Note: the PDK is modified. The flow below ran on IHP SG13G2 with a modified .lib file, in which the cells' delays, pin capacitances and power were randomly rescaled. The results are therefore not those of the original IHP SG13G2. The other PDK files (.lef, .gds, wire RC) are unchanged.

<file path="config.mk">
export PLATFORM = ihp-sg13g2
export DESIGN_NAME = wrr_grant_arbiter
export DESIGN_NICKNAME = d
export VERILOG_FILES = /design/src/rtl/wrr_grant_arbiter_pkg.sv /design/src/rtl/wrr_grant_arbiter_rr_pick.sv /design/src/rtl/wrr_grant_arbiter.sv
export SDC_FILE = /design/constraint.sdc
export NUM_CORES = 1
export LEC_CHECK = 0
export BUFFER_PORTS_ARGS = -buffer_cell sg13g2_buf_2
export CAP_MARGIN = 25
export CORE_UTILIZATION = 54
export CTS_BUF_LIST = sg13g2_buf_4 sg13g2_buf_8
export DETAILED_ROUTE_END_ITERATION = 7
export LIB_FILES = /design/modified/sg13g2_stdcell_typ_1p20V_25C.lib
export PLACE_DENSITY = 0.76
export SLEW_MARGIN = 30
export SYNTH_ARGS = -nofsm -noshare
export SYNTH_HDL_FRONTEND = slang
export SYNTH_HIERARCHICAL = 1
export SYNTH_SLANG_ARGS = --single-unit
</file>
<file path="constraint.sdc">
create_clock -name clk -period 1.9 [get_ports clk]
set_clock_uncertainty 0.1 [all_clocks]
set_input_delay 0.285 -clock clk [delete_from_list [all_inputs] [get_ports clk]]
set_output_delay 0.285 -clock clk [all_outputs]
set_load 0.005 [all_outputs]
</file>
<file path="src/rtl/wrr_grant_arbiter_pkg.sv">
// Shared types and helpers for the weighted round-robin grant arbiter.
package arb_pkg;

    // Arbiter top-level state: no owner, or a transaction in flight.
    typedef enum logic [0:0] {
        IDLE  = 1'b0,
        GRANT = 1'b1
    } arb_state_e;

    // Widest weight field eff_w accepts; callers zero-extend narrower weights.
    localparam int EFF_W_WIDTH = 16;

    // Effective weight: a zero weight still earns one grant per turn.
    function automatic logic [EFF_W_WIDTH-1:0] eff_w(input logic [EFF_W_WIDTH-1:0] w);
        return (w == '0) ? EFF_W_WIDTH'(1) : w;
    endfunction

endpackage

</file>
<file path="src/rtl/wrr_grant_arbiter_rr_pick.sv">
// Combinational round-robin picker: first set request at or after ptr, with wrap.
module rr_pick #(
    parameter int NUM_REQ = 4,
    localparam int IDX_W  = (NUM_REQ > 1) ? $clog2(NUM_REQ) : 1
) (
    input  logic [NUM_REQ-1:0] req,
    input  logic [IDX_W-1:0]   ptr,
    output logic               found,
    output logic [IDX_W-1:0]   idx
);

    logic [2*NUM_REQ-1:0] req_dbl;
    logic [NUM_REQ-1:0]   req_rot;
    logic [IDX_W-1:0]     off;
    logic [IDX_W:0]       sum;

    // Rotate so that bit 0 of req_rot corresponds to requester ptr.
    assign req_dbl = {req, req};
    assign req_rot = NUM_REQ'(req_dbl >> ptr);

    // Priority-encode the rotated vector: lowest set bit wins.
    always_comb begin
        found = 1'b0;
        off   = '0;
        for (int k = NUM_REQ - 1; k >= 0; k--) begin
            if (req_rot[k]) begin
                found = 1'b1;
                off   = IDX_W'(k);
            end
        end
    end

    // Un-rotate: winner = (ptr + off) mod NUM_REQ.
    always_comb begin
        sum = {1'b0, ptr} + {1'b0, off};
        if (sum >= (IDX_W+1)'(NUM_REQ)) begin
            idx = IDX_W'(sum - (IDX_W+1)'(NUM_REQ));
        end else begin
            idx = IDX_W'(sum);
        end
    end

endmodule

</file>
<file path="src/rtl/wrr_grant_arbiter.sv">
// Weighted round-robin arbiter: grants one transaction-level owner at a time,
// lets each requester take up to its weight of consecutive grants, and tracks
// per-requester wait time with sticky starvation flags.
module wrr_grant_arbiter
    import arb_pkg::*;
#(
    parameter int NUM_REQ  = 4,
    parameter int WEIGHT_W = 4,   // must not exceed EFF_W_WIDTH
    parameter int MAX_WAIT = 64,
    parameter int WAIT_W   = 8,
    localparam int IDX_W   = (NUM_REQ > 1) ? $clog2(NUM_REQ) : 1
) (
    input  logic                         clk,
    input  logic                         rst,
    input  logic [NUM_REQ-1:0]           req,
    input  logic [NUM_REQ*WEIGHT_W-1:0]  weight,
    input  logic                         done,
    output logic [NUM_REQ-1:0]           gnt,
    output logic                         gnt_valid,
    output logic [IDX_W-1:0]             gnt_id,
    output logic [NUM_REQ-1:0]           starve
);

    arb_state_e            state_q, state_d;
    logic [IDX_W-1:0]      rr_ptr_q, rr_ptr_d;
    logic [WEIGHT_W-1:0]   cred_q, cred_d;
    logic [NUM_REQ-1:0]    gnt_q, gnt_d;
    logic [IDX_W-1:0]      gnt_id_q, gnt_id_d;

    logic                  pick_found;
    logic [IDX_W-1:0]      pick_idx;
    logic                  arb_event;
    logic [WEIGHT_W-1:0]   weight_arr [NUM_REQ];
    logic [EFF_W_WIDTH-1:0] win_eff_w;
    logic [WEIGHT_W-1:0]   turn_left;

    genvar gi;

    // Unpack the flat weight bus into one field per requester.
    generate
        for (gi = 0; gi < NUM_REQ; gi++) begin : g_weight
            assign weight_arr[gi] = weight[gi*WEIGHT_W +: WEIGHT_W];
        end
    endgenerate

    rr_pick #(
        .NUM_REQ (NUM_REQ)
    ) u_pick (
        .req   (req),
        .ptr   (rr_ptr_q),
        .found (pick_found),
        .idx   (pick_idx)
    );

    // A new owner is chosen from IDLE on any request, or when the owner finishes
    // or silently drops its request.
    assign arb_event = (state_q == IDLE)  ? (|req)
                                          : (done || !req[gnt_id_q]);

    // Next-state, pointer/credit and grant decisions for the arbitration event.
    always_comb begin
        state_d   = state_q;
        rr_ptr_d  = rr_ptr_q;
        cred_d    = cred_q;
        gnt_d     = gnt_q;
        gnt_id_d  = gnt_id_q;
        win_eff_w = eff_w(EFF_W_WIDTH'(weight_arr[pick_idx]));
        turn_left = '0;

        if (arb_event) begin
            if (!pick_found) begin
                state_d  = IDLE;
                gnt_d    = '0;
                gnt_id_d = '0;
            end else begin
                state_d  = GRANT;
                gnt_d    = NUM_REQ'(1) << pick_idx;
                gnt_id_d = pick_idx;
                // Continue the current turn if it is loaded, else load a fresh one
                // from the winner's weight (sampled only here).
                if (pick_idx == rr_ptr_q && cred_q != '0) begin
                    turn_left = cred_q - 1'b1;
                end else begin
                    turn_left = WEIGHT_W'(win_eff_w - 1'b1);
                end
                if (turn_left == '0) begin
                    rr_ptr_d = (pick_idx == IDX_W'(NUM_REQ - 1)) ? '0 : pick_idx + 1'b1;
                    cred_d   = '0;
                end else begin
                    rr_ptr_d = pick_idx;
                    cred_d   = turn_left;
                end
            end
        end
    end

    // Arbiter state registers; reset overrides everything.
    always_ff @(posedge clk) begin
        if (rst) begin
            state_q  <= IDLE;
            rr_ptr_q <= '0;
            cred_q   <= '0;
            gnt_q    <= '0;
            gnt_id_q <= '0;
        end else begin
            state_q  <= state_d;
            rr_ptr_q <= rr_ptr_d;
            cred_q   <= cred_d;
            gnt_q    <= gnt_d;
            gnt_id_q <= gnt_id_d;
        end
    end

    // Per-requester saturating wait counter and sticky starvation flag.
    generate
        for (gi = 0; gi < NUM_REQ; gi++) begin : g_wait
            logic [WAIT_W-1:0] wait_q, wait_d;
            logic              starve_q;

            // Clear while served or not asking; otherwise count up and saturate.
            always_comb begin
                wait_d = wait_q;
                if (gnt_q[gi] || !req[gi]) begin
                    wait_d = '0;
                end else if (wait_q != '1) begin
                    wait_d = wait_q + 1'b1;
                end
            end

            // Register the counter; the flag latches once the threshold is reached.
            always_ff @(posedge clk) begin
                if (rst) begin
                    wait_q   <= '0;
                    starve_q <= 1'b0;
                end else begin
                    wait_q <= wait_d;
                    if (wait_q >= WAIT_W'(MAX_WAIT)) begin
                        starve_q <= 1'b1;
                    end
                end
            end

            assign starve[gi] = starve_q;
        end
    endgenerate

    assign gnt       = gnt_q;
    assign gnt_valid = |gnt_q;
    assign gnt_id    = gnt_id_q;

endmodule

</file>
<file path="ihp-sg13g2_excerpts/config.mk">
# From ihp-sg13g2/config.mk (excerpt)
# The design's config.mk overrides what is set with ?=.
export DONT_USE_CELLS += \
sg13g2_lgcp_1 \
sg13g2_sighold \
sg13g2_slgcp_1 \
sg13g2_dfrbp_2
export IO_PLACER_V ?= Metal2
export IO_PLACER_H ?= Metal3
export CORE_MARGIN ?= 17.5
export PLACE_DENSITY ?= 0.65
export MIN_ROUTING_LAYER    ?= Metal2
export MAX_ROUTING_LAYER    ?= Metal5
</file>
<file path="ihp-sg13g2_excerpts/tech.lef">
# From ihp-sg13g2/lef/sg13g2_tech.lef (excerpt)
LAYER Metal1
  TYPE ROUTING ;
  DIRECTION HORIZONTAL ;
  PITCH 0.42 ;
  WIDTH 0.16 ;
END Metal1
LAYER Metal2
  TYPE ROUTING ;
  DIRECTION VERTICAL ;
  PITCH 0.48 ;
  WIDTH 0.20 ;
END Metal2
LAYER Metal3
  TYPE ROUTING ;
  DIRECTION HORIZONTAL ;
  PITCH 0.42 ;
  WIDTH 0.20 ;
END Metal3
LAYER Metal4
  TYPE ROUTING ;
  DIRECTION VERTICAL ;
  PITCH 0.48 ;
  WIDTH 0.20 ;
END Metal4
LAYER Metal5
  TYPE ROUTING ;
  DIRECTION HORIZONTAL ;
  PITCH 0.42 ;
  WIDTH 0.20 ;
END Metal5
# From ihp-sg13g2/lef/sg13g2_stdcell.lef (excerpt)
SITE CoreSite
  CLASS CORE ;
  SIZE 0.48 BY 3.78 ;
END CoreSite
</file>
<file path="ihp-sg13g2_excerpts/setRC.tcl">
# From ihp-sg13g2/setRC.tcl (excerpt)
# Resistance in kohm and capacitance in pF, per um of wire. Final timing uses extracted values instead.
set_layer_rc -layer Metal2 -resistance 2.53519E-03 -capacitance 1.69121E-04
set_layer_rc -layer Metal3 -resistance 1.54329E-03 -capacitance 1.82832E-04
set_layer_rc -layer Metal4 -resistance 6.31424E-04 -capacitance 1.66454E-04
set_layer_rc -layer Metal5 -resistance 6.84051E-04 -capacitance 8.57431E-05
set_wire_rc -signal -resistance 2.07259E-03 -capacitance 1.73072E-04
set_wire_rc -clock -resistance 2.48603E-03 -capacitance 1.44812E-04
</file>
<file path="ihp-sg13g2_excerpts/modified/cells.lib">
/* modified .lib: these are not the original PDK's values */
/* An excerpt, not the whole library; the values are the modified ones that the flow read. Cells:
   for some kinds of gate, the type with the most instances after synthesis of run 1. It also covers
   part of the worst setup path after synthesis of run 1. Some of that path's arcs have their delay
   table, with only the index points near the path's slews and loads. Where several tables fit an
   arc's edges, the slowest sets its delay; tables that set no delay on this path are left out.
   Further tables are examples, with their first few index points only. Other cells, attributes and
   tables are omitted. */
/* /design/modified/sg13g2_stdcell_typ_1p20V_25C.lib (modified) */
library (sg13g2_stdcell_typ_1p20V_25C) {
  delay_model : table_lookup;
  capacitive_load_unit (1,pf);
  leakage_power_unit : "1pW";
  time_unit : "1ns";
  voltage_unit : "1V";
  nom_voltage : 1.2;
  power_lut_template (POWER_7x7ds1) {
    variable_1 : input_transition_time;
    variable_2 : total_output_net_capacitance;
  }
  lu_table_template (TIMING_DELAY_7x7ds1) {
    variable_1 : input_net_transition;
    variable_2 : total_output_net_capacitance;
  }
  power_lut_template (passive_POWER_7x1ds1) {
    variable_1 : input_transition_time;
  }
  cell (sg13g2_a21oi_1) {
    area : 9.072;
    cell_leakage_power : 152.254;
    pin (Y) {
      direction : "output";
      function : "!((A1*A2)+B1)";
    }
    pin (A1) {
      direction : "input";
      capacitance : 0.00322489;
    }
    pin (A2) {
      direction : "input";
      capacitance : 0.00326295;
    }
    pin (B1) {
      direction : "input";
      capacitance : 0.00307977;
    }
  }
  cell (sg13g2_a22oi_1) {
    area : 10.8486;
    pin (Y) {
      direction : "output";
      function : "!((A1*A2)+(B1*B2))";
      timing () {
        related_pin : "B1";
        timing_sense : negative_unate;
        timing_type : combinational;
        when : "(A1 * !A2)";
        cell_rise (TIMING_DELAY_7x7ds1) {
          index_1 ("0.0186, 0.0966");
          index_2 ("0.001, 0.0234, 0.039");
          values ( \
            "0.04675, 0.155214, 0.229179", \
            "0.0718268, 0.184686, 0.25888" \
          );
        }
      }
    }
    pin (A1) {
      direction : "input";
      capacitance : 0.00332086;
    }
    pin (A2) {
      direction : "input";
      capacitance : 0.00331239;
    }
    pin (B1) {
      direction : "input";
      capacitance : 0.00325052;
    }
    pin (B2) {
      direction : "input";
      capacitance : 0.00322647;
    }
  }
  cell (sg13g2_and2_1) {
    area : 9.072;
    cell_leakage_power : 195.406;
    pin (X) {
      direction : "output";
      function : "(A*B)";
      timing () {
        related_pin : "A";
        timing_sense : positive_unate;
        timing_type : combinational;
        cell_rise (TIMING_DELAY_7x7ds1) {
          index_1 ("0.0186, 0.0966, 0.174");
          index_2 ("0.001, 0.0234, 0.039");
          values ( \
            "0.0908276, 0.185062, 0.244935", \
            "0.134927, 0.230496, 0.290265", \
            "0.163867, 0.260567, 0.320646" \
          );
        }
      }
    }
    pin (A) {
      direction : "input";
      capacitance : 0.00246628;
    }
    pin (B) {
      direction : "input";
      capacitance : 0.00246004;
    }
  }
  cell (sg13g2_buf_1) {
    area : 7.2576;
    cell_leakage_power : 175.404;
    pin (X) {
      direction : "output";
      function : "A";
    }
    pin (A) {
      direction : "input";
      capacitance : 0.00217285;
    }
  }
  cell (sg13g2_buf_16) {
    area : 45.36;
    pin (X) {
      direction : "output";
      function : "A";
      timing () {
        related_pin : "A";
        timing_sense : positive_unate;
        timing_type : combinational;
        cell_rise (TIMING_DELAY_7x7ds1) {
          index_1 ("0.174, 0.3294, 0.6408");
          index_2 ("0.001, 0.3744, 0.624");
          values ( \
            "0.186481, 0.308429, 0.37759", \
            "0.242581, 0.371254, 0.439859", \
            "0.319681, 0.464525, 0.532106" \
          );
        }
      }
    }
    pin (A) {
      direction : "input";
      capacitance : 0.0163679;
    }
  }
  cell (sg13g2_dfrbpq_1) {
    area : 48.9888;
    cell_leakage_power : 898.508;
    pin (Q) {
      direction : "output";
      function : "IQ";
      timing () {
        related_pin : "CLK";
        timing_sense : non_unate;
        timing_type : rising_edge;
        cell_rise (TIMING_DELAY_7x7ds1) {
          index_1 ("0.0186, 0.0966");
          index_2 ("0.001, 0.0234");
          values ( \
            "0.187574, 0.265867", \
            "0.23266, 0.311642" \
          );
        }
      }
    }
    pin (CLK) {
      direction : "input";
      capacitance : 0.00265889;
      internal_power () {
        rise_power (passive_POWER_7x1ds1) {
          index_1 ("0.0186, 0.0966");
          values ( \
            "0.00662808, 0.0063963" \
          );
        }
      }
    }
    pin (D) {
      direction : "input";
      capacitance : 0.00136284;
    }
    pin (RESET_B) {
      direction : "input";
      capacitance : 0.00488319;
    }
    ff (IQ,IQN) {
      clear : "RESET_B'";
      clocked_on : "CLK";
      next_state : "D";
    }
  }
  cell (sg13g2_inv_1) {
    area : 5.4432;
    cell_leakage_power : 61.7431;
    pin (Y) {
      direction : "output";
      function : "!(A)";
      timing () {
        related_pin : "A";
        timing_sense : negative_unate;
        timing_type : combinational;
        cell_rise (TIMING_DELAY_7x7ds1) {
          index_1 ("0.0186, 0.0966");
          index_2 ("0.001, 0.0234, 0.039");
          values ( \
            "0.0287906, 0.118856, 0.179392", \
            "0.0557668, 0.178331, 0.241279" \
          );
        }
      }
    }
    pin (A) {
      direction : "input";
      capacitance : 0.00246601;
    }
  }
  cell (sg13g2_mux4_1) {
    area : 38.1024;
    cell_leakage_power : 720.711;
    pin (X) {
      direction : "output";
      function : "(A0*(!S0*!S1))+(A1*(S0*!S1))+(A2*(!S0*S1))+(A3*(S0*S1))";
      timing () {
        related_pin : "A0";
        timing_sense : positive_unate;
        timing_type : combinational;
        cell_rise (TIMING_DELAY_7x7ds1) {
          index_1 ("0.0186, 0.0966");
          index_2 ("0.001, 0.0234");
          values ( \
            "0.125119, 0.197629", \
            "0.155106, 0.227739" \
          );
        }
      }
    }
    pin (A0) {
      direction : "input";
      capacitance : 0.00242069;
    }
    pin (A1) {
      direction : "input";
      capacitance : 0.00240097;
    }
    pin (A2) {
      direction : "input";
      capacitance : 0.00241951;
    }
    pin (A3) {
      direction : "input";
      capacitance : 0.00247324;
    }
    pin (S0) {
      direction : "input";
      capacitance : 0.00717644;
    }
    pin (S1) {
      direction : "input";
      capacitance : 0.0043657;
    }
  }
  cell (sg13g2_nand2_1) {
    area : 7.2576;
    cell_leakage_power : 89.3702;
    pin (Y) {
      direction : "output";
      function : "!(A*B)";
    }
    pin (A) {
      direction : "input";
      capacitance : 0.0024819;
    }
    pin (B) {
      direction : "input";
      capacitance : 0.00256118;
    }
  }
  cell (sg13g2_nand3b_1) {
    area : 12.7008;
    pin (Y) {
      direction : "output";
      function : "!(!A_N*B*C)";
      timing () {
        related_pin : "C";
        timing_sense : negative_unate;
        timing_type : combinational;
        cell_rise (TIMING_DELAY_7x7ds1) {
          index_1 ("0.0186, 0.0966");
          index_2 ("0.001, 0.0234");
          values ( \
            "0.0494701, 0.150911", \
            "0.0975392, 0.21956" \
          );
        }
      }
    }
    pin (A_N) {
      direction : "input";
      capacitance : 0.0019114;
    }
    pin (B) {
      direction : "input";
      capacitance : 0.00255686;
    }
    pin (C) {
      direction : "input";
      capacitance : 0.00257126;
    }
  }
  cell (sg13g2_nor2_1) {
    area : 7.2576;
    cell_leakage_power : 122.727;
    pin (Y) {
      direction : "output";
      function : "!(A+B)";
      internal_power () {
        related_pin : "B";
        rise_power (POWER_7x7ds1) {
          index_1 ("0.0186, 0.0966");
          index_2 ("0.001, 0.0234, 0.039");
          values ( \
            "0.00199674, 0.00237021, 0.00237245", \
            "0.00192217, 0.00214379, 0.00217554" \
          );
        }
      }
    }
    pin (A) {
      direction : "input";
      capacitance : 0.0022197;
    }
    pin (B) {
      direction : "input";
      capacitance : 0.00213091;
    }
  }
  cell (sg13g2_nor2b_1) {
    area : 9.072;
    pin (Y) {
      direction : "output";
      function : "!(A+!B_N)";
      timing () {
        related_pin : "B_N";
        timing_sense : positive_unate;
        timing_type : combinational;
        cell_fall (TIMING_DELAY_7x7ds1) {
          index_1 ("0.0186, 0.0966");
          index_2 ("0.001, 0.0234, 0.039");
          values ( \
            "0.0713037, 0.136632, 0.178977", \
            "0.111712, 0.178469, 0.220908" \
          );
        }
      }
    }
    pin (A) {
      direction : "input";
      capacitance : 0.00213414;
    }
    pin (B_N) {
      direction : "input";
      capacitance : 0.00165413;
    }
  }
  cell (sg13g2_o21ai_1) {
    area : 9.072;
    cell_leakage_power : 177.296;
    pin (Y) {
      direction : "output";
      function : "!((A1+A2)*B1)";
      timing () {
        related_pin : "B1";
        timing_sense : negative_unate;
        timing_type : combinational;
        when : "(!A1 * A2)";
        cell_fall (TIMING_DELAY_7x7ds1) {
          index_1 ("0.0186, 0.0966");
          index_2 ("0.001, 0.0234");
          values ( \
            "0.0302272, 0.124167", \
            "0.0508055, 0.163256" \
          );
        }
      }
    }
    pin (A1) {
      direction : "input";
      capacitance : 0.00330412;
    }
    pin (A2) {
      direction : "input";
      capacitance : 0.00327379;
    }
    pin (B1) {
      direction : "input";
      capacitance : 0.00314544;
    }
  }
  cell (sg13g2_or4_1) {
    area : 14.5152;
    cell_leakage_power : 121.627;
    pin (X) {
      direction : "output";
      function : "(A+B+C+D)";
      timing () {
        related_pin : "C";
        timing_sense : positive_unate;
        timing_type : combinational;
        cell_fall (TIMING_DELAY_7x7ds1) {
          index_1 ("0.0186, 0.0966");
          index_2 ("0.001, 0.0234, 0.039");
          values ( \
            "0.166238, 0.252877, 0.294672", \
            "0.191865, 0.279143, 0.320768" \
          );
        }
      }
    }
    pin (A) {
      direction : "input";
      capacitance : 0.00227731;
    }
    pin (B) {
      direction : "input";
      capacitance : 0.00219749;
    }
    pin (C) {
      direction : "input";
      capacitance : 0.00216866;
    }
    pin (D) {
      direction : "input";
      capacitance : 0.00209642;
    }
  }
  cell (sg13g2_tiehi) {
    area : 7.2576;
    cell_leakage_power : 52.2595;
    pin (L_HI) {
      direction : "output";
      function : "1";
    }
  }
  cell (sg13g2_xnor2_1) {
    area : 14.5152;
    cell_leakage_power : 259.04;
    pin (Y) {
      direction : "output";
      function : "!(A^B)";
      timing () {
        related_pin : "B";
        timing_sense : non_unate;
        timing_type : combinational;
        cell_rise (TIMING_DELAY_7x7ds1) {
          index_1 ("0.0186, 0.0966, 0.174");
          index_2 ("0.001, 0.0234, 0.039");
          values ( \
            "0.042426, 0.162189, 0.24321", \
            "0.0678952, 0.194601, 0.275882", \
            "0.0838684, 0.225447, 0.307601" \
          );
        }
      }
      internal_power () {
        related_pin : "B";
        rise_power (POWER_7x7ds1) {
          index_1 ("0.0186, 0.0966, 0.174");
          index_2 ("0.001, 0.0234, 0.039");
          values ( \
            "0.00644327, 0.0064165, 0.00627032", \
            "0.00617015, 0.00629785, 0.00626682", \
            "0.00617467, 0.00630914, 0.0062646" \
          );
        }
      }
    }
    pin (A) {
      direction : "input";
      capacitance : 0.00489096;
    }
    pin (B) {
      direction : "input";
      capacitance : 0.00442683;
    }
  }
}
</file>
# results with the modified .lib
; ---- After elaboration in Yosys (flattened, before gate mapping)
; Cells that the tools add are included.
[classes]
n_addsub = 9
order_cmp = 7
n_eq_ne = 6
shift = 2
muxes = 25
n_bitwise = 1
n_reduce_logical = 21
[ops]
columns = op, n
row1 = 8-bit by 1-bit adder with 8-bit output (second input constant), 4
row2 = 8-bit by 7-bit >= comparator with 1-bit output (second input constant), 4
row3 = 4-bit 2-to-1 mux, 8
row4 = 8-bit inequality test (second input constant), 4
row5 = 2-bit 2-to-1 mux, 8
row6 = 4-bit binary-select mux with 2-bit select, 1
row7 = 4-bit logical NOT, 2
row8 = 2-bit OR reduction, 4
row9 = 4-bit OR reduction, 2
row10 = 8-bit by 2-bit right shift with 4-bit output, 1
row11 = 4-bit by 1-bit subtractor with 4-bit output (second input constant), 2
row12 = 1-bit 2-to-1 mux, 7
row13 = 3-bit >= comparator (second input constant), 2
row14 = 1-bit logical NOT, 5
row15 = 1-bit logical OR, 5
row16 = 4-bit nonzero test, 1
row17 = 1-bit by 2-bit left shift with 4-bit output (first input constant), 1
row18 = 2-bit by 2-bit adder with 3-bit output, 1
row19 = 2-bit by 3-bit less-than comparator with 1-bit output (second input constant), 1
row20 = 2-bit NOT with 3-bit output, 1
row21 = 2-bit by 1-bit adder with 2-bit output (second input constant), 1
row22 = 1-bit binary-select mux with 2-bit select, 1
row23 = 2-bit == test, 1
row24 = 2-bit == test (second input constant), 1
row25 = other kinds (3), 3
[word_totals]
ff_bits = 49
out_inout_bits = 11
elab_cells = 84

; ---- Logic depth before layout (Yosys ltp)
; Gate-level depths: netlist of run 1.
[depth]
depth_word = 20
mapped_depth = 12

; ---- Modules after synthesis
; Netlist of run 1, hierarchy kept.
[by_module_without_submodules]
columns = module, n_inst, cells_per_inst, area_per_inst_um2
row1 = wrr_grant_arbiter, 1, 271, 4666.5
row2 = rr_pick, 1, 17, 165.1

; ---- Worst setup path before layout of run 1
; No wires, ideal clock.
[synth_path]
path_type = input port to flip-flop
from = in req[2]
to = reg cred_q[2]
setup_ns = 0.158
t_arrival_ns = 1.735
required_ns = 1.642
setup_slack_ns = -0.093
stages = 11
path_cell_list = nor2b_1 > a21o_1 > a221oi_1 > buf_16 > xnor2_1 > nand3_1 > buf_4 > a22oi_1 > o21ai_1 > or4_1 > nand3b_1
[synth_via]
elab_chain_len = 20
word_cells_on_any_way = 34
classes_between = add/sub (3) / order compare (1) / eq/ne (1) / shift (1) / mux (20) / bitwise (1) / reduce/logical (7)
[synth_lines]
columns = element, line
row1 = "start, declared", wrr_grant_arbiter.sv:15  ; input logic [NUM_REQ-1:0] req,
row2 = 8-bit by 2-bit right shift with 4-bit output (*), wrr_grant_arbiter_rr_pick.sv:19  ; assign req_rot = NUM_REQ'(req_dbl >> ptr);
row3 = 2-bit 2-to-1 mux (3 in series), wrr_grant_arbiter_rr_pick.sv:26  ; if (req_rot[k]) begin
row4 = 2-bit 2-to-1 mux (*), wrr_grant_arbiter_rr_pick.sv:26
row5 = 2-bit by 2-bit adder with 3-bit output (*), wrr_grant_arbiter_rr_pick.sv:35  ; sum = {1'b0, ptr} + {1'b0, off};
row6 = 3-bit >= comparator / 2-bit by 1-bit subtractor with 2-bit output (equally long branches), "wrr_grant_arbiter_rr_pick.sv:36, wrr_grant_arbiter_rr_pick.sv:37"
row7 = 2-bit 2-to-1 mux (*), wrr_grant_arbiter_rr_pick.sv:36  ; if (sum >= (IDX_W+1)'(NUM_REQ)) begin
row8 = named net pick_idx[0], wrr_grant_arbiter.sv:31  ; logic [IDX_W-1:0] pick_idx;
row9 = 2-bit NOT with 3-bit output (implied by the code), wrr_grant_arbiter.sv:67  ; win_eff_w = eff_w(EFF_W_WIDTH'(weight_arr[pick_idx]));
row10 = [3 not listed], n/a
row11 = 4-bit logical NOT, wrr_grant_arbiter_pkg.sv:15  ; return (w == '0) ? EFF_W_WIDTH'(1) : w;
row12 = 4-bit 2-to-1 mux, wrr_grant_arbiter_pkg.sv:15
row13 = 4-bit by 1-bit subtractor with 4-bit output, wrr_grant_arbiter.sv:84  ; turn_left = WEIGHT_W'(win_eff_w - 1'b1);
row14 = 4-bit 2-to-1 mux (*), wrr_grant_arbiter.sv:81  ; if (pick_idx == rr_ptr_q && cred_q != '0) begin
row15 = 4-bit 2-to-1 mux (*), wrr_grant_arbiter.sv:71  ; if (!pick_found) begin
row16 = 4-bit 2-to-1 mux (*), wrr_grant_arbiter.sv:70  ; if (arb_event) begin
row17 = 4-bit logical NOT, wrr_grant_arbiter.sv:86  ; if (turn_left == '0) begin
row18 = 4-bit 2-to-1 mux (*), wrr_grant_arbiter.sv:86
row19 = "end signal, assigned", wrr_grant_arbiter.sv:108  ; cred_q <= cred_d;
row20 = "end, declared", wrr_grant_arbiter.sv:26  ; logic [WEIGHT_W-1:0] cred_q, cred_d;
; The timed path passes the listed nets; every way through them passes the cells marked *. The select of a mux whose other input is x is not followed.
; A chain may end at the register's enable or synchronous reset.

; ---- Final worst setup path of run 1
[layout_path]
from = reg rr_ptr_q[1]
to = reg cred_q[2]
[layout_via]
elab_chain_len = 20
word_cells_on_any_way = 28
classes_between = add/sub (3) / order compare (1) / eq/ne (1) / shift (1) / mux (17) / bitwise (1) / reduce/logical (4)
[layout_lines]
columns = element, line
row1 = "start, declared", wrr_grant_arbiter.sv:25  ; logic [IDX_W-1:0] rr_ptr_q, rr_ptr_d;
row2 = "start signal, assigned", wrr_grant_arbiter.sv:107  ; rr_ptr_q <= rr_ptr_d;
row3 = 8-bit by 2-bit right shift with 4-bit output, wrr_grant_arbiter_rr_pick.sv:19
row4 = 2-bit 2-to-1 mux (4 in series), wrr_grant_arbiter_rr_pick.sv:26
row5 = 2-bit by 2-bit adder with 3-bit output (*), wrr_grant_arbiter_rr_pick.sv:35
row6 = 3-bit >= comparator / 2-bit by 1-bit subtractor with 2-bit output (equally long branches), "wrr_grant_arbiter_rr_pick.sv:36, wrr_grant_arbiter_rr_pick.sv:37"
row7 = 2-bit 2-to-1 mux (*), wrr_grant_arbiter_rr_pick.sv:36
row8 = named net pick_idx[0], wrr_grant_arbiter.sv:31
row9 = 2-bit NOT with 3-bit output (implied by the code), wrr_grant_arbiter.sv:67
row10 = 4-bit binary-select mux with 2-bit select, wrr_grant_arbiter.sv:67
row11 = 4-bit 2-to-1 mux (implied by the code) (2 in series), wrr_grant_arbiter.sv:67
row12 = 4-bit logical NOT, wrr_grant_arbiter_pkg.sv:15
row13 = 4-bit 2-to-1 mux, wrr_grant_arbiter_pkg.sv:15
row14 = 4-bit by 1-bit subtractor with 4-bit output, wrr_grant_arbiter.sv:84
row15 = 4-bit 2-to-1 mux (*), wrr_grant_arbiter.sv:81
row16 = 4-bit 2-to-1 mux (*), wrr_grant_arbiter.sv:71
row17 = 4-bit 2-to-1 mux (*), wrr_grant_arbiter.sv:70
row18 = 4-bit logical NOT, wrr_grant_arbiter.sv:86
row19 = 4-bit 2-to-1 mux (*), wrr_grant_arbiter.sv:86
; Marked as above.

; ---- The excerpt's cells in the synthesized netlist of run 1
[synth_cells_by_type]
columns = cell_type, n, area_um2
row1 = dfrbpq_1, 49, 2400.5
row2 = nor2_1, 47, 341.1
row3 = a21oi_1, 22, 199.6
row4 = xnor2_1, 18, 261.3
row5 = o21ai_1, 18, 163.3
row6 = inv_1, 17, 92.5
row7 = nand2_1, 13, 94.3
row8 = buf_1, 9, 65.3
row9 = nand3b_1, 7, 88.9
row10 = and2_1, 7, 63.5
row11 = nor2b_1, 7, 63.5
row12 = mux4_1, 5, 190.5
row13 = or4_1, 4, 58.1
row14 = a22oi_1, 3, 32.5
row15 = buf_16, 1, 45.4
row16 = tiehi, 1, 7.3
row17 = other types (19), 60, 664.1
row18 = total, 288, 4831.6

; ---- Cell delays on the worst setup path before layout of run 1
; No wires, ideal clock.
[synth_path_start]
path_type = input port to flip-flop
input_arrival_ns = 0.2850
[synth_arcs]
columns = cell_type, pins, edge_in_out, input_transition_ns, fanout, output_load_pF, cell_delay_ns
row1 = nor2b_1, B_N->Y, fall->fall, 0.0000, 2, 0.0058, 0.0757
row2 = a21o_1, B1->X, fall->fall, 0.0462, 1, 0.0031, 0.0884
row3 = a221oi_1, B1->Y, fall->rise, 0.0232, 1, 0.0166, 0.1946
row4 = buf_16, A->X, rise->rise, 0.2253, 10, 0.0392, 0.2177
row5 = xnor2_1, B->Y, rise->rise, 0.0527, 4, 0.0104, 0.1050
row6 = nand3_1, B->Y, rise->fall, 0.1068, 1, 0.0034, 0.1526
row7 = buf_4, A->X, fall->fall, 0.1069, 6, 0.0189, 0.1829
row8 = a22oi_1, B1->Y, fall->rise, 0.0510, 2, 0.0083, 0.0931
row9 = o21ai_1, B1->Y, rise->fall, 0.0918, 3, 0.0078, 0.0836
row10 = or4_1, C->X, fall->fall, 0.0756, 1, 0.0025, 0.1907
row11 = nand3b_1, C->Y, fall->rise, 0.0419, 1, 0.0014, 0.0655
[synth_capture]
t_arrival_ns = 1.7348
required_ns = 1.6422
setup_slack_ns = -0.0926

# results with the modified .lib
==> results of run 1 <==
==> metal layers <==
metal	up-vias	global-route usage [%]	part of all wire, %
Metal1	1199	-	-
Metal2	901	17.8	57
Metal3	59	9.37	40
Metal4	0	0	3.6
Metal5	-	0	0
==> what timing repair did <==
item / 4_1_cts / 5_1_grt
endpoints found under the setup margin: 6 / 6
hold buffers: 0 / 0
setup buffers: 4 / 0
pin swaps: 12 / 5
hold endpoints to repair: 0 / 0
resized for setup: 8 / 5
==> cell families after synthesis <==
kind of cell	count (synthesis)	synth area share, %
buffers and inverters	33	6.08
AO/OA/AOI/OAI	46	9.05
other	1	0.150
AND/OR/NAND/NOR	133	24.8
flip-flops	49	49.7
XOR/XNOR	21	6.31
multiplexers	5	3.94
==> sequential cells by signal (all words and copies together), names as in the netlist <==
| signal | count |
|---|---|
| g_wait.wait_q | 32 |
| cred_q | 4 |
| g_wait.starve_q | 4 |
| gnt | 4 |
| gnt_id | 2 |
| rr_ptr_q | 2 |
| state_q | 1 |
==> worst paths after layout <==
path                                          from                                to  depth (start not counted)
hold / removal                                 rst            cred_q[1]$_SDFFE_PP0P_                          4
setup reg to reg          rr_ptr_q[1]$_SDFFE_PP0P_            cred_q[2]$_SDFFE_PP0P_                         11
hold reg to reg   g_wait[3].wait_q[7]$_SDFFE_PP0P_  g_wait[3].wait_q[7]$_SDFFE_PP0P_                          2
setup / recovery          rr_ptr_q[1]$_SDFFE_PP0P_            cred_q[2]$_SDFFE_PP0P_                         11
==> worst min-delay path, delay by kind of cell <==
| family | cells | cell delay (ns) |
|---|---|---|
| AOI/OAI and AO/OA | 2 | 0.06 |
| buffers and inverters | 2 | 0.20 |
==> synth_stat cells, drive strengths merged <==
cell type,instances
xnor2,18
or2,1
or4,4
nand3b,7
and3,4
nand4,5
buf,14
a21oi,22
xor2,3
a21o,1
nor2,48
nand2,13
nand3,12
nand2b,1
and2,8
nor2b,7
o21ai,18
nor3,17
a221oi,2
mux4,5
inv,19
nor4,2
tiehi,1
dfrbpq,49
or3,4
a22oi,3
==> stage by stage <==
| stage | std cells | worst slack (ns) | hold slack [ns] | setup TNS [ns] |
|---|---|---|---|---|
| finish | 403 | -0.0926 | 0.0794 | -0.344 |
| global route | 403 | -0.248 | 0.0502 | -1.01 |
| CTS | 403 | -0.0972 | 0.0622 | -0.296 |
| detailed placement | 383 | -0.389 | 0.240 | -1.96 |
| global placement | 383 | -0.258 | 0.225 | -1.41 |
| floorplan | 336 | -0.0926 | 0.210 | -0.0926 |
==> power by group through the flow <==
stage                     combinational [mW]  sequential [mW]  clock (mW)
after floorplan                        0.429            0.958           0
after global placement                 0.558            0.970           0
after detailed placement               0.574            0.971           0
after CTS                              0.617            0.955       0.365
after global routing                   0.712            0.961       0.403
final                                  0.648            0.954       0.347
==> cell type report <==
| class | count | area [µm²] |
|---|---|---|
| flip-flops and latches | 49 | 2400 |
| tie cells | 49 | 356 |
| repair buffers | 65 | 606 |
| fillers | 430 | 2710 |
| clock buffers | 9 | 131 |
| inverters | 19 | 123 |
| multi-input cells | 205 | 2170 |
| clock inverters | 7 | 38.1 |
==> impl_metrics.ini, run 1 <==
[grt]
grt_max_degree = 9
grt.overflow.total = 0
grt_usage_pct = 6.54
grt_pass1_wl_mm = 12.1
grt_pass1_vias = 2139
antenna_found_initial = 0

[cells_and_area]
num-nets-final = 421
area_delta_synth_final_pct = 20.6
antenna_cells = 0
finish.utilization_pct = 68.3
final_common_cell = tiehi
drive_above_1_share_pct = 16.6
mostFrequentLayoutCells = 49 x tiehi, 47 x dfrbpq_1, 46 x nor2_1
finish.instance_area_um2 = 5830

[timing]
hold_viol_final = 0
min_period_ns = 1.99
max_freq_mhz = 502
rsz0062_at_grt = yes
setup_viol = 4
slew_viol_final = 0
min_period_over_period_pct = 105
max_slew_margin_pct = 80.4
drv_fanout = 0
worstMarginPinSlew_ns = 0.492
fin_ws_ns = -0.0926

[worst_setup_path]
cpPeakStageDelay_ns = 0.28
path_max_fanout = 6
cpMaxStageDelayCell = dfrbpq_2
worst-path-buf-inv = 2
path_cells = inv_2, o21ai_1, a21oi_1, a221oi_1, buf_2, mux4_1, nor3_2, nor3_2, o21ai_1, nand4_1, nand3b_1
path_class = reg -> reg
arrival_ns = 2.14
startpoint_type = flip-flop
cp_top_family = compound AO/OA/AOI/OAI gates
cp.required_ns = 2.05
cp-end-kind = flip-flop
r2r_slack_ns = -0.09

[clocking]
numCtsBuffers = 9
cts_root_buf = buf_4
clock_path_buffers = 2
numClockSinks = 49
clk_latency_ns = 0.40
htree_levels = 3
clkTransAtPathRegs_ns = 0.08
cts_tree = built

[floorplanning]
coreArea_um2 = 8530
start_util_pct = 56.6
die_width_um = 130
ioPinCount = 34
rows = 24
die_area_um2 = 16800
tap_cells = 0
die_y_um = 130

[power_and_ir_drop]
clkPwrFrac_pct = 17.8
finalPower_mw = 1.95
p_seq_share_pct = 48.9
p_sw_share_pct = 33.2
p_leak_nw = 215
vdd_drop_max_mv = 6.28
power.internal_mw = 1.30
pwr_density_cell_nw_per_um2 = 334
p_sw_mw = 0.647
pwr-share-comb_pct = 33.2

[logic_synthesis]
syn-instance-count = 288
ys_warn_count = 4
post-synth-top-area-cell = dfrbpq_1
ys_ff_latch = 49
avgSynthCellArea_um2 = 16.8
yosysSeqAreaShare_pct = 49.7
synthDistinctLibCells = 35
synth_area_leaders = dfrbpq_1 50%, nor2_1 7.1%, xnor2_1 5.4%
netlist_area_um2 = 4830
synth_top_area_share_pct = 49.7

[worst_hold_path]
hold_path.class = in -> reg

[placed_design]
gp_congestion = 0.483
postPlaceCellArea_um2 = 5560
hpwl_mm = 5.84
port_buffers = 33

[route]
drt_wl_total_mm = 7.61
dr_wl_metal3_mm = 3.03
drtIter0Drc = 91
post_drt_wl_per_cell_um = 18.9
drt_pass1_iterations = 4
antenna_left = 0
routed-wl-metal4_um = 274
via_per_inst = 5.36
wl_metal2_mm = 4.31
vias = 2159
drc = 0

[run]
maxCapViolations = 0

[status]
violations = setup timing
status = finished, violations left
Power figures use the tool's default switching activity.
==> run 2, diff against run 1 <==
- CTS_CLUSTER_DIAMETER: default -> 150
- PLACE_DENSITY: 0.76 -> 0.75
- SYNTH_HIERARCHICAL: 1 -> default
# results with the modified .lib
==> run 2 against run 1 <==
  * The run still ends with setup timing unresolved
  * Critical path depth is the same
  * Global-route usage increased by 0.87 points
  * Critical endpoint unchanged
  * Maximum frequency fell by 4.7%
  * Synthesized cell count is 19% higher
  * Sequential share of layout area is 4.1 points lower
  * Routed wire length is 22% higher
  * Highest routed layer unchanged
  * Count of clock-buffer cells in the layout unchanged
  * Core utilization rose by 0.96 points
  * Critical path type unchanged
  * Combinational power is 31% higher
  * Sequential power decreased by 0.4%
  * Die area is 7.6% higher
  * Hold slack better by 0.080 ns
  * Largest power group unchanged
==> impl_metrics.ini, run 2 <==
[status]
status = finished, violations left
violations = setup timing

[cells_and_area]
final_cells = 483
largest_reg_flops = 32
num-nets-final = 501
antenna_cells = 0
mostFrequentLayoutCells = 55 x buf_1, 54 x nor2_1, 49 x tiehi
largest_register = g_wait.wait_q
drive_above_1_share_pct = 15.5
final_common_cell = buf_1
area_delta_synth_final_pct = 21.2

[worst_setup_path]
cpMaxStageDelayCell = nand4_1
cp-end-kind = flip-flop
arrival_ns = 2.24
path_class = reg -> reg
path_max_fanout = 6
path_cells = buf_1, and2_2, a22oi_1, nand4_1, buf_1, and3_2, o21ai_1, nand4_1, a21oi_2, o21ai_1, a221oi_1
startpoint_type = flip-flop
cp.required_ns = 2.05
r2r-start = rr_ptr_q[1]$_SDFFE_PP0P_
startpoint = rr_ptr_q[1]$_SDFFE_PP0P_
cpPeakStageDelay_ns = 0.29

[grt]
grt_max_degree = 9
grt_pass1_wl_mm = 15.4
grt.overflow.total = 0
grt_usage_pct = 7.40
antenna_found_initial = 0
grt_pass1_vias = 2679

[route]
drt_pass1_iterations = 4
drtIter0Drc = 228
antenna_left = 0
drc = 0
wl_metal2_mm = 5.21
via_per_inst = 5.50
routed-wl-metal4_um = 412
post_drt_wl_per_cell_um = 19.2
vias = 2658
dr_wl_metal3_mm = 3.68
drt_wl_total_mm = 9.29

[clocking]
cts_tree = built
numClockSinks = 49
clk_latency_ns = 0.40
htree_levels = 3
numCtsBuffers = 9
cts_root_buf = buf_4
clkTransAtPathRegs_ns = 0.08
clock_path_buffers = 2

[power_and_ir_drop]
pwr_density_cell_nw_per_um2 = 331
p_sw_share_pct = 35.9
finalPower_mw = 2.14
p_sw_mw = 0.768
p_seq_share_pct = 44.3
p_leak_nw = 235
power.internal_mw = 1.37
pwr-share-comb_pct = 39.8
vdd_drop_max_mv = 5.20
clkPwrFrac_pct = 15.9

[logic_synthesis]
synth_top_area_share_pct = 45.0
ys_ff_latch = 49
syn-instance-count = 344
synth_area_leaders = dfrbpq_1 45%, nor2_1 7.7%, o21ai_1 4.2%
synth.most_common_cell = nor2_1
synth_commonest_cells = 57 x nor2_1, 49 x dfrbpq_1, 25 x o21ai_1
ys_warn_count = 1
yosysSeqAreaShare_pct = 45.0
post-synth-top-area-cell = dfrbpq_1
avgSynthCellArea_um2 = 15.5
synthDistinctLibCells = 39
netlist_area_um2 = 5340
synth_flop_cell = dfrbpq_1

[timing]
rsz0062_at_grt = yes
worstMarginPinSlew_ns = 0.458
fin_setup_tns_ns = -0.927
drv_fanout = 0
setup_viol = 6
hold_viol_final = 0
min_period_over_period_pct = 110
slew_viol_final = 0
min_period_ns = 2.09
hold_ws_ns = 0.160
max_freq_mhz = 479
fin_ws_ns = -0.190
max_slew_margin_pct = 81.7

[floorplanning]
die_area_um2 = 18100
die_y_um = 134
coreArea_um2 = 9340
start_util_pct = 57.1
rows = 25
ioPinCount = 34
die_width_um = 134
tap_cells = 0

[run]
maxCapViolations = 0

[placed_design]
gp_congestion = 0.520
hpwl_mm = 7.24
dp_cells = 447
port_buffers = 33

[worst_hold_path]
hold_path.startpoint = weight[8]
hold_path.class = in -> reg
[run 2: layout make-up]
class	instances	area, µm²
clock buffers	9	131
clock inverters	7	38.1
fillers	475	2870
inverters	18	98.0
multi-input cells	253	2560
flip-flops and latches	49	2400
tie cells	49	356
repair buffers	98	884
[run 2: metrics by stage]
stage	util, %	setup WS (ns)	instance area, µm²
6_report	69.2	-0.190	6470
5_1_grt	69.2	-0.352	6470
4_1_cts	68.8	-0.135	6430
3_5_place_dp	64.9	-0.298	6070
3_3_place_gp	64.9	-0.250	6070
2_1_floorplan	-	-0.0819	5740
[run 2: timing repair]
| item | CTS | global route |
|---|---|---|
| gates resized for setup | 8 | 7 |
| setup buffers | 17 | 4 |
| endpoints found under the hold margin | 2 | 0 |
| hold buffers | 1 | 0 |
| endpoints found under the setup margin | 7 | 12 |
| pin swaps | 7 | 8 |
[run 2: power by group through the flow]
stage	Combinational (mW)	Sequential, mW	Clock (mW)
after CTS	0.821	0.951	0.352
after global placement	0.747	0.965	0
after global routing	0.951	0.957	0.398
final	0.852	0.950	0.340
after detailed placement	0.765	0.968	0
after floorplan	0.583	0.950	0
[run 2: worst paths after layout]
kind	end	slack, ns	depth (start not counted)
hold / removal	cred_q[0]$_SDFFE_PP0P_	0.16	5
setup / recovery	cred_q[2]$_SDFFE_PP0P_	-0.19	11
hold reg to reg	g_wait[3].wait_q[7]$_SDFFE_PP0P_	0.27	2
setup reg to reg	cred_q[2]$_SDFFE_PP0P_	-0.19	11
[run 2: logic make-up (layout without fill, tap and decap cells)]
kind of cell,Yosys count,after routing,share of synthesized area (%)
AND/OR/NAND/NOR,160,160,25.9
AO/OA/AOI/OAI,70,70,13.7
flip-flops,49,49,45.0
buffers and inverters,41,132,8.33
XOR/XNOR,17,17,4.62
multiplexers,6,6,2.45
other,1,49,0.136
[run 2: critical path, delay by kind of cell (launching register included)]
kind	cells	cell delay, ns
DFF	1	0.27
buffers and inverters	2	0.31
AOI/OAI and AO/OA	5	0.48
and+or+nand+nor	4	0.77
[run 2: metal layers]
| metal | part of all wire, % | vias to the layer above | GRT usage, % |
|---|---|---|---|
| Metal2 | 56 | 1137 | 19.8 |
| Metal5 | 0 | - | 0 |
| Metal4 | 4.4 | 0 | 0.287 |
| Metal1 | - | 1433 | - |
| Metal3 | 40 | 88 | 10.7 |
==> run 3, diff against run 2 <==
- TNS_END_PERCENT: default -> 10
# results with the modified .lib
==> run 3 against run 2 <==
  * The run still ends with setup timing unresolved
  * Flip-flop and latch count did not move
  * Clock power fell by 2%
  * Non-clock buffer count fell by 14
  * Die area did not move
  * Sequential power barely moved
  * Core utilization fell by 1.4 points
  * First-iteration DRC count rose by 7.5%
  * Global-route usage barely moved
  * Cell count fell by 2.9%
  * Final area fell by 2.0%
  * Routed wire length fell by 3.5%
  * Register-to-register slack barely moved
  * Largest cell class unchanged
  * Highest routed layer is now Metal5
==> impl_metrics.ini, run 3 (same netlist as run 2, synthesis figures left out) <==
[timing]
max_slew_margin_pct = 80.9
max_freq_mhz = 480
min_period_ns = 2.08
drv_fanout = 0
rsz0062_at_grt = yes
hold_viol_final = 0
worstMarginPinSlew_ns = 0.480
setup_viol = 10
min_period_over_period_pct = 110
slew_viol_final = 0
fin_setup_tns_ns = -1.18
fin_ws_ns = -0.185

[worst_setup_path]
arrival_ns = 2.23
cp.required_ns = 2.04
path_max_fanout = 7
startpoint_type = flip-flop
path_class = reg -> reg
cp-end-kind = flip-flop

[route]
post_drt_wl_per_cell_um = 19.1
routed-wl-metal4_um = 400
antenna_left = 0
drtIter0Drc = 245
dr_wl_metal3_mm = 3.69
vias = 2575
drc = 0
via_per_inst = 5.49
wl_metal2_mm = 4.87
drt_pass1_iterations = 4
drt_wl_total_mm = 8.97

[cells_and_area]
largest_register = g_wait.wait_q
finish.utilization_pct = 67.8
largest_reg_flops = 32
finish.instance_area_um2 = 6340
final_cells = 469
fillCellCount = 480
final_common_cell = nor2_1
mostFrequentLayoutCells = 56 x nor2_1, 49 x tiehi, 47 x dfrbpq_1
num-nets-final = 487
area_delta_synth_final_pct = 18.7
antenna_cells = 0
drive_above_1_share_pct = 14.5

[clocking]
numCtsBuffers = 9
cts_tree = built
numClockSinks = 49
clk_latency_ns = 0.38
clkTransAtPathRegs_ns = 0.08
clock_path_buffers = 2
cts_root_buf = buf_4
htree_levels = 3

[floorplanning]
ioPinCount = 34
start_util_pct = 57.1
die_y_um = 134
die_area_um2 = 18100
die_width_um = 134
tap_cells = 0
rows = 25
coreArea_um2 = 9340

[grt]
grt_usage_pct = 7.40
grt_max_degree = 9
grt_pass1_wl_mm = 15.4
grt_pass1_vias = 2622
grt.overflow.total = 0
antenna_found_initial = 0

[power_and_ir_drop]
pwr_density_cell_nw_per_um2 = 330
p_leak_nw = 240
vdd_drop_max_mv = 5.41

[placed_design]
port_buffers = 33
postPlaceCellArea_um2 = 6060
dp_cells = 444
dp_slack_ns = -0.386
gp_congestion = 0.529
hpwl_mm = 7.16

[run]
maxCapViolations = 0

[status]
status = finished, violations left
violations = setup timing

[worst_hold_path]
hold_path.class = in -> reg
run 3: cell types whose count changed in the layout (fill, tap and decap cells not counted), sizes merged:
cell         before  now
dlygate4sd3       1    2
buf             106   91
run 3: final cells by class:
cell class                 instances  area (µm²)  share of cell area (%)
multi-input combinational        253        2520                    39.8
sequential                        49        2400                    37.9
tie                               49         356                    5.61
timing repair buffer              84         791                    12.5
clock inverter                     7        38.1                   0.601
inverter                          18        98.0                    1.55
clock buffer                       9         131                    2.06
run 3: stage by stage:
step / hold WS [ns] / total power, mW
after floorplan: 0.220 / 1.53
final: 0.193 / 2.09
after CTS: 0.00510 / 2.09
after global routing: 0.199 / 2.28
after detailed placement: 0.248 / 1.73
after global placement: 0.238 / 1.72
run 3: final timing paths:
check	from	end	slack [ns]	cells after the start
max	rr_ptr_q[1]$_SDFFE_PP0P_	rr_ptr_q[1]$_SDFFE_PP0P_	-0.18	13
min	weight[8]	cred_q[0]$_SDFFE_PP0P_	0.19	5
max reg2reg	rr_ptr_q[1]$_SDFFE_PP0P_	rr_ptr_q[1]$_SDFFE_PP0P_	-0.18	13
min reg2reg	g_wait[3].wait_q[7]$_SDFFE_PP0P_	g_wait[3].wait_q[7]$_SDFFE_PP0P_	0.27	2
run 3: worst max-delay path, cell delays in order (launching register included):
cell	delay, ns
dfrbpq_2	0.27
buf_2	0.18
a21o_1	0.12
a221oi_1	0.20
buf_1	0.20
buf_1	0.13
buf_1	0.11
buf_1	0.11
buf_1	0.14
buf_8	0.14
o21ai_1	0.04
inv_1	0.05
mux2_1	0.09
a21o_1	0.08
run 3: what timing repair did:
item	4_1_cts	5_1_grt
hold endpoints to repair	0	2
pin swaps	4	3
gates resized for setup	4	5
setup buffers	7	0
hold buffers	0	2
endpoints found under the setup margin	7	13
run 3: layer usage:
metal | vias up | global-route usage [%] | share of wire, %
Metal1 | 1404 | - | -
Metal2 | 1097 | 19.3 | 54
Metal3 | 72 | 10.9 | 41
Metal4 | 2 | 0.339 | 4.5
Metal5 | - | 0 | 0.089
run 3: where the power goes:
group          internal (mW)  switching (mW)
combinational          0.337           0.475
clock                  0.120           0.213
sequential             0.903          0.0470
